<file path="src/rtl/db_multi.sv">
// db_multi: N-channel button debouncer; 2-flop sync, per-channel stability filter,
// registered press/release pulses and an optional long-press hold pulse.
module db_multi #(
    parameter int CHANNELS      = 4,
    parameter int STABLE_CYCLES = 1000000,
    parameter int HOLD_CYCLES   = 50000000,
    parameter int ACTIVE_LOW    = 0
) (
    input  logic                clk,
    input  logic                rst_n,
    input  logic [CHANNELS-1:0] button_in,
    output logic [CHANNELS-1:0] out,
    output logic [CHANNELS-1:0] press,
    output logic [CHANNELS-1:0] released,
    output logic [CHANNELS-1:0] hold
);
    localparam int SW = $clog2(STABLE_CYCLES + 1);
    localparam logic [SW-1:0] SC_END = SW'(STABLE_CYCLES - 1);

    logic [CHANNELS-1:0] s1, s2, flip;
    logic [SW-1:0] sc [CHANNELS];

    always_comb begin
        flip = '0;
        for (int i = 0; i < CHANNELS; i++)
            flip[i] = s2[i] != out[i] && sc[i] == SC_END;
    end

    always_ff @(posedge clk) begin
        if (!rst_n) begin
            s1       <= '0;
            s2       <= '0;
            out      <= '0;
            press    <= '0;
            released <= '0;
            for (int i = 0; i < CHANNELS; i++) sc[i] <= '0;
        end else begin
            s1       <= ACTIVE_LOW != 0 ? ~button_in : button_in;
            s2       <= s1;
            out      <= out ^ flip;
            press    <= flip & s2;
            released <= flip & ~s2;
            // any return to the current level restarts the stability window
            for (int i = 0; i < CHANNELS; i++)
                sc[i] <= (s2[i] == out[i] || flip[i]) ? '0 : sc[i] + 1'b1;
        end
    end

    if (HOLD_CYCLES > 0) begin : g_hold
        localparam int HW = $clog2(HOLD_CYCLES + 1);
        localparam logic [HW-1:0] HC_MAX = HW'(HOLD_CYCLES);
        logic [HW-1:0] hc [CHANNELS];
        always_ff @(posedge clk) begin
            if (!rst_n) begin
                hold <= '0;
                for (int i = 0; i < CHANNELS; i++) hc[i] <= '0;
            end else begin
                // hc saturates so hold fires once per press; suppressed on the release edge
                for (int i = 0; i < CHANNELS; i++) begin
                    hc[i]   <= !out[i] ? '0 : hc[i] == HC_MAX ? hc[i] : hc[i] + 1'b1;
                    hold[i] <= out[i] && !flip[i] && hc[i] == HC_MAX - 1'b1;
                end
            end
        end
    end else begin : g_nohold
        assign hold = '0;
    end
endmodule

</file>
<file path="config.mk">
export PLATFORM = ihp-sg13g2
export DESIGN_NAME = db_multi
export DESIGN_NICKNAME = d
export VERILOG_FILES = /design/src/rtl/db_multi.sv
export SDC_FILE = /design/constraint.sdc
export NUM_CORES = 1
export LEC_CHECK = 0
export BUFFER_PORTS_ARGS = -buffer_cell sg13g2_buf_1
export CAP_MARGIN = 20
export CORE_MARGIN = 18
export CORE_UTILIZATION = 35
export CTS_CLUSTER_SIZE = 4
export DETAILED_ROUTE_END_ITERATION = 10
export GPL_TIMING_DRIVEN = 0
export PLACE_DENSITY = 0.61
export SLEW_MARGIN = 40
export SYNTH_ARGS = -nofsm -noshare
export SYNTH_HDL_FRONTEND = slang
export SYNTH_SLANG_ARGS = --single-unit
export TNS_END_PERCENT = 100
</file>
<file path="constraint.sdc">
create_clock -name clk -period 1.5 [get_ports clk]
set_input_delay 0.075 -clock clk [delete_from_list [all_inputs] [get_ports clk]]
set_output_delay 0.075 -clock clk [all_outputs]
set_load 0.03 [all_outputs]
</file>
==> out/qor_table.md, run 1 <==
| Result | Value |
|---|---|
| Worst flop-to-flop path endpoint | g_hold.hc[0][22] |
| PortBufs | 20 |
| Min setup slack post-route | 0.0964 ns |
| Portion of the post-synthesis area used by sequential elements | 50.9% |
| Fmax | 0.712 GHz |
| Number of nets with antenna violations after routing | 0 |
| Final count of pins violating max slew | 0 |
| CTS root buffer | sg13g2_buf_8 |
| CTS Sinks | 208 |
| Cell types occupying the most area after synthesis | sg13g2_dfrbpq_1 (51%), sg13g2_xnor2_1 (5.8%), sg13g2_nor2_1 (3.9%) |
| Cell depth of the worst hold path | 4 |
| # H-tree levels | 3 |
| Worst reg2reg path depth | 9 |
| Overall power | 15600 uW |
| Overflow left after global routing | 0 |
| Critical path required time | 1.69 ns |
| Most frequent cells in the layout | sg13g2_tiehi (208), sg13g2_dfrbpq_1 (206), sg13g2_buf_1 (126), sg13g2_nor2_1 (108), sg13g2_xnor2_1 (80) |
| Clock skew after layout | 0.00967 ns |
| Avg Cell Area, Syn | 17.0 sq um |
| Final period util | 93.6% |
| Critical Path Start | g_hold.hc[0][0] |
| Worst setup slack for register-to-register paths | 0.1 ns |
| Area growth from synthesis to layout | 24.6% |
| I/O pin count | 22 |
| Worst hold-check path type | in -> reg |
| RePlAce Congestion | 0.453 |
| Crit. End Element | flop |
| Clock transition time at the flip-flop clock pins of the worst setup and hold paths | 0.02 ns |
| Launching point of the worst reg2reg path | g_hold.hc[0][0] |
| Post-detailed-route wirelength per cell | 20.0 um |
| Full die area | 75700 sq um |
| Maximum buffer depth of the clock tree | 3 |
| Run status | complete, no violations |
| Standard-cell row count | 63 |
| Effective utilization at floorplan | 35.2% |
| Min-delay src | rst_n |
| Largest net degree at the start of global routing | 9 |
| Nets | 1531 |
| Simple-gate area share of the yosys netlist | 28.0% |
| DIE HEIGHT | 275 um |
| Synth Register Bits | 208 |
| # placed instances | 1452 |
| Yosys top cell by area | sg13g2_dfrbpq_1 |
| Total standard cell area after synthesis | 20000 sq um |
| Compound-gate portion of the synthesized area | 4.78% |
| Slew headroom | 85.2% |
| Via density | 5.60 |
| Unrepaired setup endpoints after global routing | no |
| Final worst path period need | 1.40 ns |
| Power density over cell area | 627 nW/um^2 |
| Max-cap violations | 0 |
| Worst setup path class | reg -> reg |
| Number of diodes | 0 |
| WHS | 0.110 ns |
| Share of Yosys cell area claimed by the top area cell type | 50.9% |
| CP max FO | 8 |
| Synth cell types | 32 |
| Clock tree from TritonCTS | done |
| Skew-Pair Late Insertion Delay | 0.33 ns |
| Total vias in the final route | 8545 |
| Final HPWL DP | 22.1 mm |
| Number of antenna violations at the first check in global routing | 0 |
| Pins over their fanout limit | 0 |
| Transition time at the pin with the least slew margin | 0.371 ns |
| Via count of the first global-routing pass | 8541 |
| Critical Path Source Type | flop |
| Floorplan Core Area | 56800 sq um |
| Most common library cell in the layout ignoring fill and taps | sg13g2_tiehi |
| Fraction of layout cells with a size suffix above 1 | 8.78% |
| Count of final setup violators | 0 |
| Dpl ws | -0.282 ns |
| Initial detailed-routing violation count | 412 |
| Final Hold Viols | 0 |
| DRC | 0 |
| Number of CTS-inserted buffers | 61 |
| Number of tap cells inserted | 0 |
| Leakage dissipation | 2.13 uW |
| Peak supply drop | 10.5 mV |
| Wire length of the first global-routing pass | 50.3 mm |
| Data arrival time of the worst path | 1.60 ns |
| Largest family of logic cells by synthesized area | simple AND/OR/NAND/NOR gates |
| Count of placed standard cells in the final layout, fillers left out | 1527 |
| GRT Util Overall | 5.27% |
| Post-DP Area | 22000 sq um |
| Xor and xnor area share after synthesis | 8.35% |
| Horizontal die dimension | 275 um |
| Syn. warnings | 1 |
| Total Routed Length | 30.6 mm |
| Synthesized instance count | 1176 |
| Endpoint with the worst hold slack | g_hold.hc[2][25] |
| Final std cell area, no fill | 24900 sq um |
| DR pass1 iterations | 4 |
| Post-synthesis mux area share | 1.54% |
-- registers in the layout, indices dropped and copies added, names as in the netlist --
name       count
g_hold.hc    104
sc            80
hold           4
out            4
press          4
released       4
s1             4
s2             4
-- kinds of logic after synthesis --
logic type	Yosys count
flip-flops	208
multiplexers	17
XOR/XNOR	115
AND/OR/NAND/NOR	571
AO/OA/AOI/OAI	104
other	1
buffers and inverters	160
-- layer usage --
metal / global-route usage, % / wire, um / up-vias
Metal5: 0 / 0 / -
Metal2: 13.4 / 17100 / 3698
Metal4: 0.0226 / 436 / 0
Metal1: - / - / 4753
Metal3: 8.24 / 13000 / 94
-- synth_stat cells (all sizes together) --
cell type	count
o21ai	46
nand2	51
a221oi	1
and2	45
buf	108
nor2	108
nand2b	6
inv	52
nand3	47
mux2	17
nor3	80
nand4	67
xnor2	80
or4	10
nor2b	8
a21o	2
or2	7
tiehi	1
or3	33
xor2	35
a21oi	55
and3	20
and4	27
nor4	56
nand3b	6
dfrbpq	208
-- final cells by class --
type	instances	area [sq um]
inverters	52	283
tie cells	208	1510
flip-flops and latches	208	10200
fillers	3359	31900
plain buffers	106	971
repair buffers	81	664
multi-input cells	807	8550
clock buffers	65	2750
-- worst max path at each step --
stage,to
CTS,g_hold.hc[0][22]
global placement,sc[2][19]
floorplan,sc[2][18]
detailed placement,sc[3][16]
finish,g_hold.hc[0][22]
global route,sc[0][16]
-- critical path: stages (launching register included) --
cell and delay [ns]:
sg13g2_dfrbpq_1 0.18, sg13g2_buf_8 0.08, sg13g2_nand4_1 0.12, sg13g2_buf_4 0.10, sg13g2_buf_2 0.11, sg13g2_or4_1 0.24, sg13g2_buf_2 0.10, sg13g2_buf_2 0.12
sg13g2_or3_1 0.16, sg13g2_a21oi_1 0.07
-- power breakdown --
part           internal [uW]  total (uW)  switching, uW
clock network           5800        7960           2160
registers               7530        7540           4.95
logic                   25.4         116           90.6
-- through the flow --
stage / TNS [ns] / utilization [%]
after global placement: 0 / 38.1
final: 0 / 43.9
after floorplan: 0 / -
after detailed placement: -9.61 / 38.7
after global routing: 0 / 43.9
after CTS: 0 / 43.7
-- timing repair --
| item | in CTS | in global routing |
|---|---|---|
| pin swaps | 2 | 5 |
| endpoints found under the setup margin | 17 | 38 |
| resized for setup | 5 | 11 |
| endpoints found under the hold margin | 4 | 0 |
| hold buffers | 4 | 0 |
| setup buffers | 1 | 7 |
| cloned | 0 | 0 |
Note: power is estimated with default switching activity, not from simulation.
==> run 2: changes to the inputs <==
--- a/config.mk
+++ b/config.mk
@@ -8,11 +8,11 @@
 export BUFFER_PORTS_ARGS = -buffer_cell sg13g2_buf_1
 export CAP_MARGIN = 20
 export CORE_MARGIN = 18
-export CORE_UTILIZATION = 35
+export CORE_UTILIZATION = 40
 export CTS_CLUSTER_SIZE = 4
 export DETAILED_ROUTE_END_ITERATION = 10
 export GPL_TIMING_DRIVEN = 0
-export PLACE_DENSITY = 0.61
+export PLACE_DENSITY = 0.67
 export SLEW_MARGIN = 40
 export SYNTH_ARGS = -nofsm -noshare
 export SYNTH_HDL_FRONTEND = slang
==> run 2 against run 1 <==
Effect of this change:
- first-iteration DRC count rose by 9.5%
- final area rose by 0.31%
- maximum frequency fell by 1.3%
- utilization rose by 7.2 points
- non-clock buffer count rose by 10
- sequential power barely moved
- via count rose by 1.1%
- clock power barely moved
- global-route usage rose by 0.79 points
- clock-buffer cell count did not move
- hold slack improved by 0.029 ns
- critical endpoint is now g_hold.hc[0][23]
- largest power group unchanged
==> out/qor_table.md, run 2 (synthesized netlist as in run 1, its figures left out) <==
| Result | Value | Delta |
|---|---|---|
| RePlAce Congestion | 0.449 | -0.86% |
| Count of final setup violators | 0 | unchanged |
| Worst hold-check path type | in -> reg |  |
| Min-delay src | rst_n |  |
| Cell at the slowest stage of the critical path | sg13g2_or4_1 |  |
| Standard-cell row count | 58 | -7.9% |
| Clock skew after layout | 0.00769 ns | -0.00198 ns |
| Data arrival time of the worst path | 1.62 ns | +0.02 ns |
| Fraction of layout cells with a size suffix above 1 | 8.78% | about the same |
| Post-DP Area | 22000 sq um | unchanged |
| Maximum buffer depth of the clock tree | 3 | unchanged |
| Number of tap cells inserted | 0 | unchanged |
| Transition time at the pin with the least slew margin | 0.337 ns | -0.0344 ns |
| Worst reg2reg path depth | 9 | unchanged |
| CTS Sinks | 208 | unchanged |
| Run status | complete, no violations |  |
| Final count of pins violating max slew | 0 | unchanged |
| Register with the highest flop count | g_hold.hc |  |
| Crit. End Element | flop |  |
| Power density over cell area | 625 nW/um^2 | -0.31% |
| Overflow left after global routing | 0 | unchanged |
| # H-tree levels | 3 | unchanged |
| Number of CTS-inserted buffers | 61 | unchanged |
| Horizontal die dimension | 260 um | -5.6% |
| Most frequent cells in the layout | sg13g2_dfrbpq_1 (208), sg13g2_tiehi (208), sg13g2_buf_1 (131), sg13g2_nor2_1 (108), sg13g2_xnor2_1 (80) |  |
| Number of flip-flops in the largest register | 104 | unchanged |
| Total vias in the final route | 8640 | +1.1% |
| Critical path required time | 1.70 ns | about the same |
| Largest regs | g_hold.hc (104), sc (80) |  |
| Metal3 layer wire length in the routed design | 12.9 mm | -1.4% |
| Total Routed Length | 31.1 mm | +1.8% |
| Final total negative setup slack | 0 ns | unchanged |
| Worst setup slack for register-to-register paths | 0.08 ns | -0.02 ns |
| DR pass1 iterations | 4 | unchanged |
| Clock tree from TritonCTS | done |  |
| Peak supply drop | 26.0 mV | +150% |
| Launching point of the worst reg2reg path | g_hold.hc[0][0] |  |
| Initial detailed-routing violation count | 451 | +9.5% |
| Post-detailed-route wirelength per cell | 20.2 um | +1.1% |
| Delay-heaviest family, CP | buffers and inverters |  |
| Full die area | 67400 sq um | -11% |
| Final HPWL DP | 22.3 mm | +0.86% |
| Final worst path period need | 1.42 ns | +0.0188 ns |
| Worst setup path class | reg -> reg |  |
| GRT Util Overall | 6.06% | +0.79 points |
| Wire length of the first global-routing pass | 51.8 mm | +3.0% |
| Number of nets with antenna violations after routing | 0 | unchanged |
| Critical Path Source Type | flop |  |
| Area growth from synthesis to layout | 25.0% |  |
| Fmax | 0.703 GHz | -1.3% |
| Series of cell instances along the critical path | buf_8 -> nand4_1 -> buf_4 -> buf_2 -> or4_1 -> buf_2 -> buf_2 -> or3_1 -> a21oi_1 |  |
| Pins over their fanout limit | 0 | unchanged |
| Final std cell area, no fill | 25000 sq um | +0.31% |
| Largest net degree at the start of global routing | 9 | unchanged |
| I/O pin count | 22 | unchanged |
| PortBufs | 20 | unchanged |
| Min setup slack post-route | 0.0776 ns | -0.0188 ns |
| Worst path most repeated cell | sg13g2_buf_2 |  |
| DRC | 0 | unchanged |
| Slew headroom | 86.6% | +1.4 points |
| Skew-Pair Late Insertion Delay | 0.33 ns | about the same |
| Worst flop-to-flop path endpoint | g_hold.hc[0][23] |  |
| CP max FO | 8 | unchanged |
| Leakage dissipation | 1.63 uW | -23% |
| Worst Path Buf+Inv | 5 | unchanged |
| Cell depth of the worst hold path | 4 | unchanged |
| DIE HEIGHT | 260 um | -5.6% |
| Max-cap violations | 0 | unchanged |
| Via count of the first global-routing pass | 8704 | +1.9% |
| Via density | 5.62 | +0.45% |
| Clock transition time at the flip-flop clock pins of the worst setup and hold paths | 0.02 ns | about the same |
| Effective utilization at floorplan | 40.9% | +5.7 points |
| Number of antenna violations at the first check in global routing | 0 | unchanged |
| Nets | 1541 | +0.65% |
| Final Hold Viols | 0 | unchanged |
| CTS root buffer | sg13g2_buf_8 |  |
| Final period util | 94.8% | +1.3 points |
| Delay of the slowest critical-path stage | 0.24 ns | about the same |
| Routed wire length on Metal4 | 535 um | +23% |
| Number of diodes | 0 | unchanged |
| Floorplan Core Area | 48900 sq um | -14% |
| Endpoint with the worst hold slack | g_hold.hc[1][25] |  |
| Dpl ws | -0.291 ns | -0.00826 ns |
| Metal2 WL | 17.7 mm | +3.6% |
run 2: worst max path at each step:
stage | from | cells after the start | to
floorplan | sc[2][0] | 6 | sc[2][18]
global placement | sc[2][0] | 6 | sc[2][18]
detailed placement | rst_n | 9 | sc[3][16]
CTS | g_hold.hc[0][0] | 9 | g_hold.hc[0][23]
global route | g_hold.hc[0][0] | 9 | g_hold.hc[0][23]
finish | g_hold.hc[0][0] | 9 | g_hold.hc[0][23]
run 2: power breakdown:
part | internal [uW] | switching, uW | total [uW]
sequential | 7530 | 4.66 | 7540
clock | 5800 | 2160 | 7960
combinational | 25.7 | 90.7 | 117
total | 13400 | 2250 | 15600
run 2: tightest hold or removal path, delay by kind of cell:
kind	cells	cell delay [ns]
AO/OA/AOI/OAI	1	0.03
buffers and inverters	2	0.24
AND/OR/NAND/NOR	1	0.07
run 2: through the flow:
| stage | hold slack [ns] | power [uW] | utilization, % | std cells |
|---|---|---|---|---|
| detailed placement | 0.225 | 7700 | 45.0 | 1452 |
| global route | 0.139 | 16000 | 51.1 | 1537 |
| floorplan | 0.166 | 7670 | - | 1383 |
| CTS | 0.125 | 15700 | 50.7 | 1521 |
| finish | 0.138 | 15600 | 51.1 | 1537 |
| global placement | 0.228 | 7690 | 44.2 | 1403 |
run 2: routing by layer:
metal | GRT usage, % | vias up | share of wire (%)
Metal5 | 0 | - | 0
Metal4 | 0 | 0 | 1.7
Metal3 | 9.09 | 114 | 41
Metal2 | 15.9 | 3750 | 57
Metal1 | - | 4776 | -
run 2: layout make-up:
class                      instances  area [sq um]
buffer                           107           991
clock buffer                      65          2750
fill                            2733         23900
inverter                          52           283
multi-input combinational        807          8530
sequential                       208         10200
tie                              208          1510
timing repair buffer              90           737
run 2: repair_timing:
| item | 4_1_cts | 5_1_grt |
|---|---|---|
| hold buffers | 4 | 0 |
| setup buffers | 0 | 17 |
| setup endpoints to repair | 20 | 51 |
| pin swaps | 0 | 10 |
| hold endpoints to repair | 4 | 0 |
| resized for setup | 4 | 13 |
==> run 3: changes to the inputs <==
--- a/config.mk
+++ b/config.mk
@@ -11,7 +11,6 @@
 export CORE_UTILIZATION = 40
 export CTS_CLUSTER_SIZE = 4
 export DETAILED_ROUTE_END_ITERATION = 10
-export GPL_TIMING_DRIVEN = 0
 export PLACE_DENSITY = 0.67
 export SLEW_MARGIN = 40
 export SYNTH_ARGS = -nofsm -noshare
==> run 3 against run 2 <==
Effect of this change:
- critical path depth shrank 4
- hold slack got worse by 0.045 ns
- clock-buffer cell count unchanged
- utilization decreased by 1.9 points
- setup slack improved by 0.11 ns
- wire length decreased by 9.1%
- register-to-register slack better by 0.11 ns
- global-route usage shrank 0.44 points
- via count fell by 3.9%
- final area fell by 3.8%
- clock power is essentially flat
- non-clock buffer count fell by 96
- largest power group unchanged
==> out/qor_table.md, run 3 (synthesized netlist as in run 1, its figures left out) <==
| Result | Value | Delta |
|---|---|---|
| CTS root buffer | sg13g2_buf_8 |  |
| Area growth from synthesis to layout | 20.2% |  |
| Clock tree from TritonCTS | done |  |
| Final Hold Viols | 0 | unchanged |
| Critical Path Source Type | flop |  |
| Register with the highest flop count | g_hold.hc |  |
| Standard-cell row count | 58 | unchanged |
| GRT Util Overall | 5.62% | -0.44 points |
| PostCTS Resize Cnt | 0 | -4 |
| Post-detailed-route wirelength per cell | 19.6 um | -3.1% |
| Share of the core filled with cells | 49.2% | -1.9 points |
| Clock skew after layout | 0.00522 ns | -0.00247 ns |
| CP max FO | 7 | -1 |
| Initial detailed-routing violation count | 420 | -6.9% |
| PortBufs | 21 | +5.0% |
| Peak supply drop | 11.6 mV | -55% |
| Number of nets with antenna violations after routing | 0 | unchanged |
| Area used by multi-input combinational logic | 8530 sq um | unchanged |
| Slew headroom | 88.0% | +1.4 points |
| I/O pin count | 22 | unchanged |
| Final HPWL DP | 20.1 mm | -9.9% |
| Count of final setup violators | 0 | unchanged |
| Skew-Pair Late Insertion Delay | 0.32 ns | about the same |
| Power density over cell area | 648 nW/um^2 | +3.8% |
| Pins over their fanout limit | 0 | unchanged |
| Unrepaired setup endpoints after global routing | no |  |
| # placed instances | 1372 | -5.5% |
| Nets | 1445 | -6.2% |
| Wire length of the first global-routing pass | 48.4 mm | -6.5% |
| Worst hold-check path type | in -> reg |  |
| DRC | 0 | unchanged |
| Floorplan Core Area | 48900 sq um | unchanged |
| Data arrival time of the worst path | 1.51 ns | -0.11 ns |
| Max-cap violations | 0 | unchanged |
| Total vias in the final route | 8300 | -3.9% |
| Via density | 5.76 | +2.5% |
| Count of placed standard cells in the final layout, fillers left out | 1441 | -6.2% |
| Maximum buffer depth of the clock tree | 3 | unchanged |
| Final count of pins violating max slew | 0 | unchanged |
| Final period util | 87.7% | -7.1 points |
| Via count of the first global-routing pass | 8410 | -3.4% |
| Final total negative setup slack | 0 ns | unchanged |
| Fmax | 0.760 GHz | +8.1% |
| Cell at the slowest stage of the critical path | sg13g2_nor3_2 |  |
| Number of flip-flops in the largest register | 104 | unchanged |
| Full die area | 67400 sq um | unchanged |
| Run status | complete, no violations |  |
| Final worst path period need | 1.32 ns | -0.107 ns |
| CTS Sinks | 208 | unchanged |
| DIE HEIGHT | 260 um | unchanged |
| Clock transition time at the flip-flop clock pins of the worst setup and hold paths | 0.02 ns | about the same |
| RePlAce Congestion | 0.453 | +0.85% |
| Delay of the slowest critical-path stage | 0.25 ns | about the same |
| Number of diodes | 0 | unchanged |
| Number of CTS-inserted buffers | 61 | unchanged |
| Largest net degree at the start of global routing | 9 | unchanged |
| Number of filler instances in the final layout | 2789 | +2.0% |
| Largest regs | g_hold.hc (104), sc (80) |  |
| Fraction of layout cells with a size suffix above 1 | 5.34% | -3.4 points |
| Horizontal die dimension | 260 um | unchanged |
| Most frequent cells in the layout | sg13g2_dfrbpq_1 (208), sg13g2_tiehi (208), sg13g2_nor2_1 (108), sg13g2_buf_1 (93), sg13g2_xnor2_1 (80) |  |
| Number of antenna violations at the first check in global routing | 0 | unchanged |
| # H-tree levels | 3 | unchanged |
| Series of cell instances along the critical path | and4_1 -> nand3_1 -> nor3_2 -> buf_1 -> nor3_1 |  |
| Overflow left after global routing | 0 | unchanged |
| Crit. End Element | flop |  |
| Leakage dissipation | 1.68 uW | +2.6% |
| Effective utilization at floorplan | 40.9% | unchanged |
| WHS | 0.0935 ns | -0.0449 ns |
| Critical path required time | 1.70 ns | about the same |
| Total Routed Length | 28.3 mm | -9.1% |
| DR pass1 iterations | 4 | unchanged |
| Transition time at the pin with the least slew margin | 0.301 ns | -0.0362 ns |
| Number of tap cells inserted | 0 | unchanged |
| Worst setup path class | reg -> reg |  |
| Storage cell area | 10200 sq um | unchanged |
run 3: cell types whose count changed in the layout (fill, tap and decap cells not counted):
cell / change
sg13g2_buf_2: -40
sg13g2_buf_1: -38
sg13g2_buf_4: -13
sg13g2_buf_8: -5
run 3: metrics by stage:
step           setup WS [ns]  cell area, sq um  total power [uW]
2_1_floorplan          0.312             21500              7670
4_1_cts                0.176             24100             15700
5_1_grt               0.0746             24100             16000
3_5_place_dp           0.192             21200              7690
3_3_place_gp           0.230             21200              7690
6_report               0.184             24100             15600
run 3: per-layer routing:
| metal | up-vias | GRT usage [%] | routed length [um] |
|---|---|---|---|
| Metal5 | - | 0 | 0 |
| Metal1 | 4569 | - | - |
| Metal3 | 72 | 8.60 | 12100 |
| Metal2 | 3659 | 14.5 | 15900 |
| Metal4 | 0 | 0 | 302 |
run 3: timing repair:
item,4_1_cts,5_1_grt
setup buffers,0,0
setup endpoints to repair,0,0
endpoints found under the hold margin,4,0
hold buffers,4,0
run 3: cell type report:
| cell class | count | share of cell area (%) |
|---|---|---|
| repair buffers | 101 | 3.25 |
| flip-flops and latches | 208 | 42.4 |
| multi-input cells | 807 | 35.5 |
| clock buffers | 65 | 11.4 |
| inverters | 52 | 1.18 |
| tie cells | 208 | 6.28 |
run 3: path summary, 6_finish.rpt:
check,from,to,slack [ns],depth (start not counted)
min reg2reg,s1[0],s2[0],0.26,1
max,sc[1][0],sc[1][1],0.18,5
max reg2reg,sc[1][0],sc[1][1],0.18,5
min,rst_n,g_hold.hc[1][11],0.09,3
run 3: worst max-delay path: cells and delay by family, from the launching register on:
family,cells,cell delay [ns]
flops,1,0.23
simple gates,4,0.76
buf+inv,1,0.21
run 3: power breakdown:
group / internal [uW] / switching (uW)
Clock: 5800 / 2140
Combinational: 20.6 / 83.1
Sequential: 7530 / 6.36
Total: 13400 / 2230
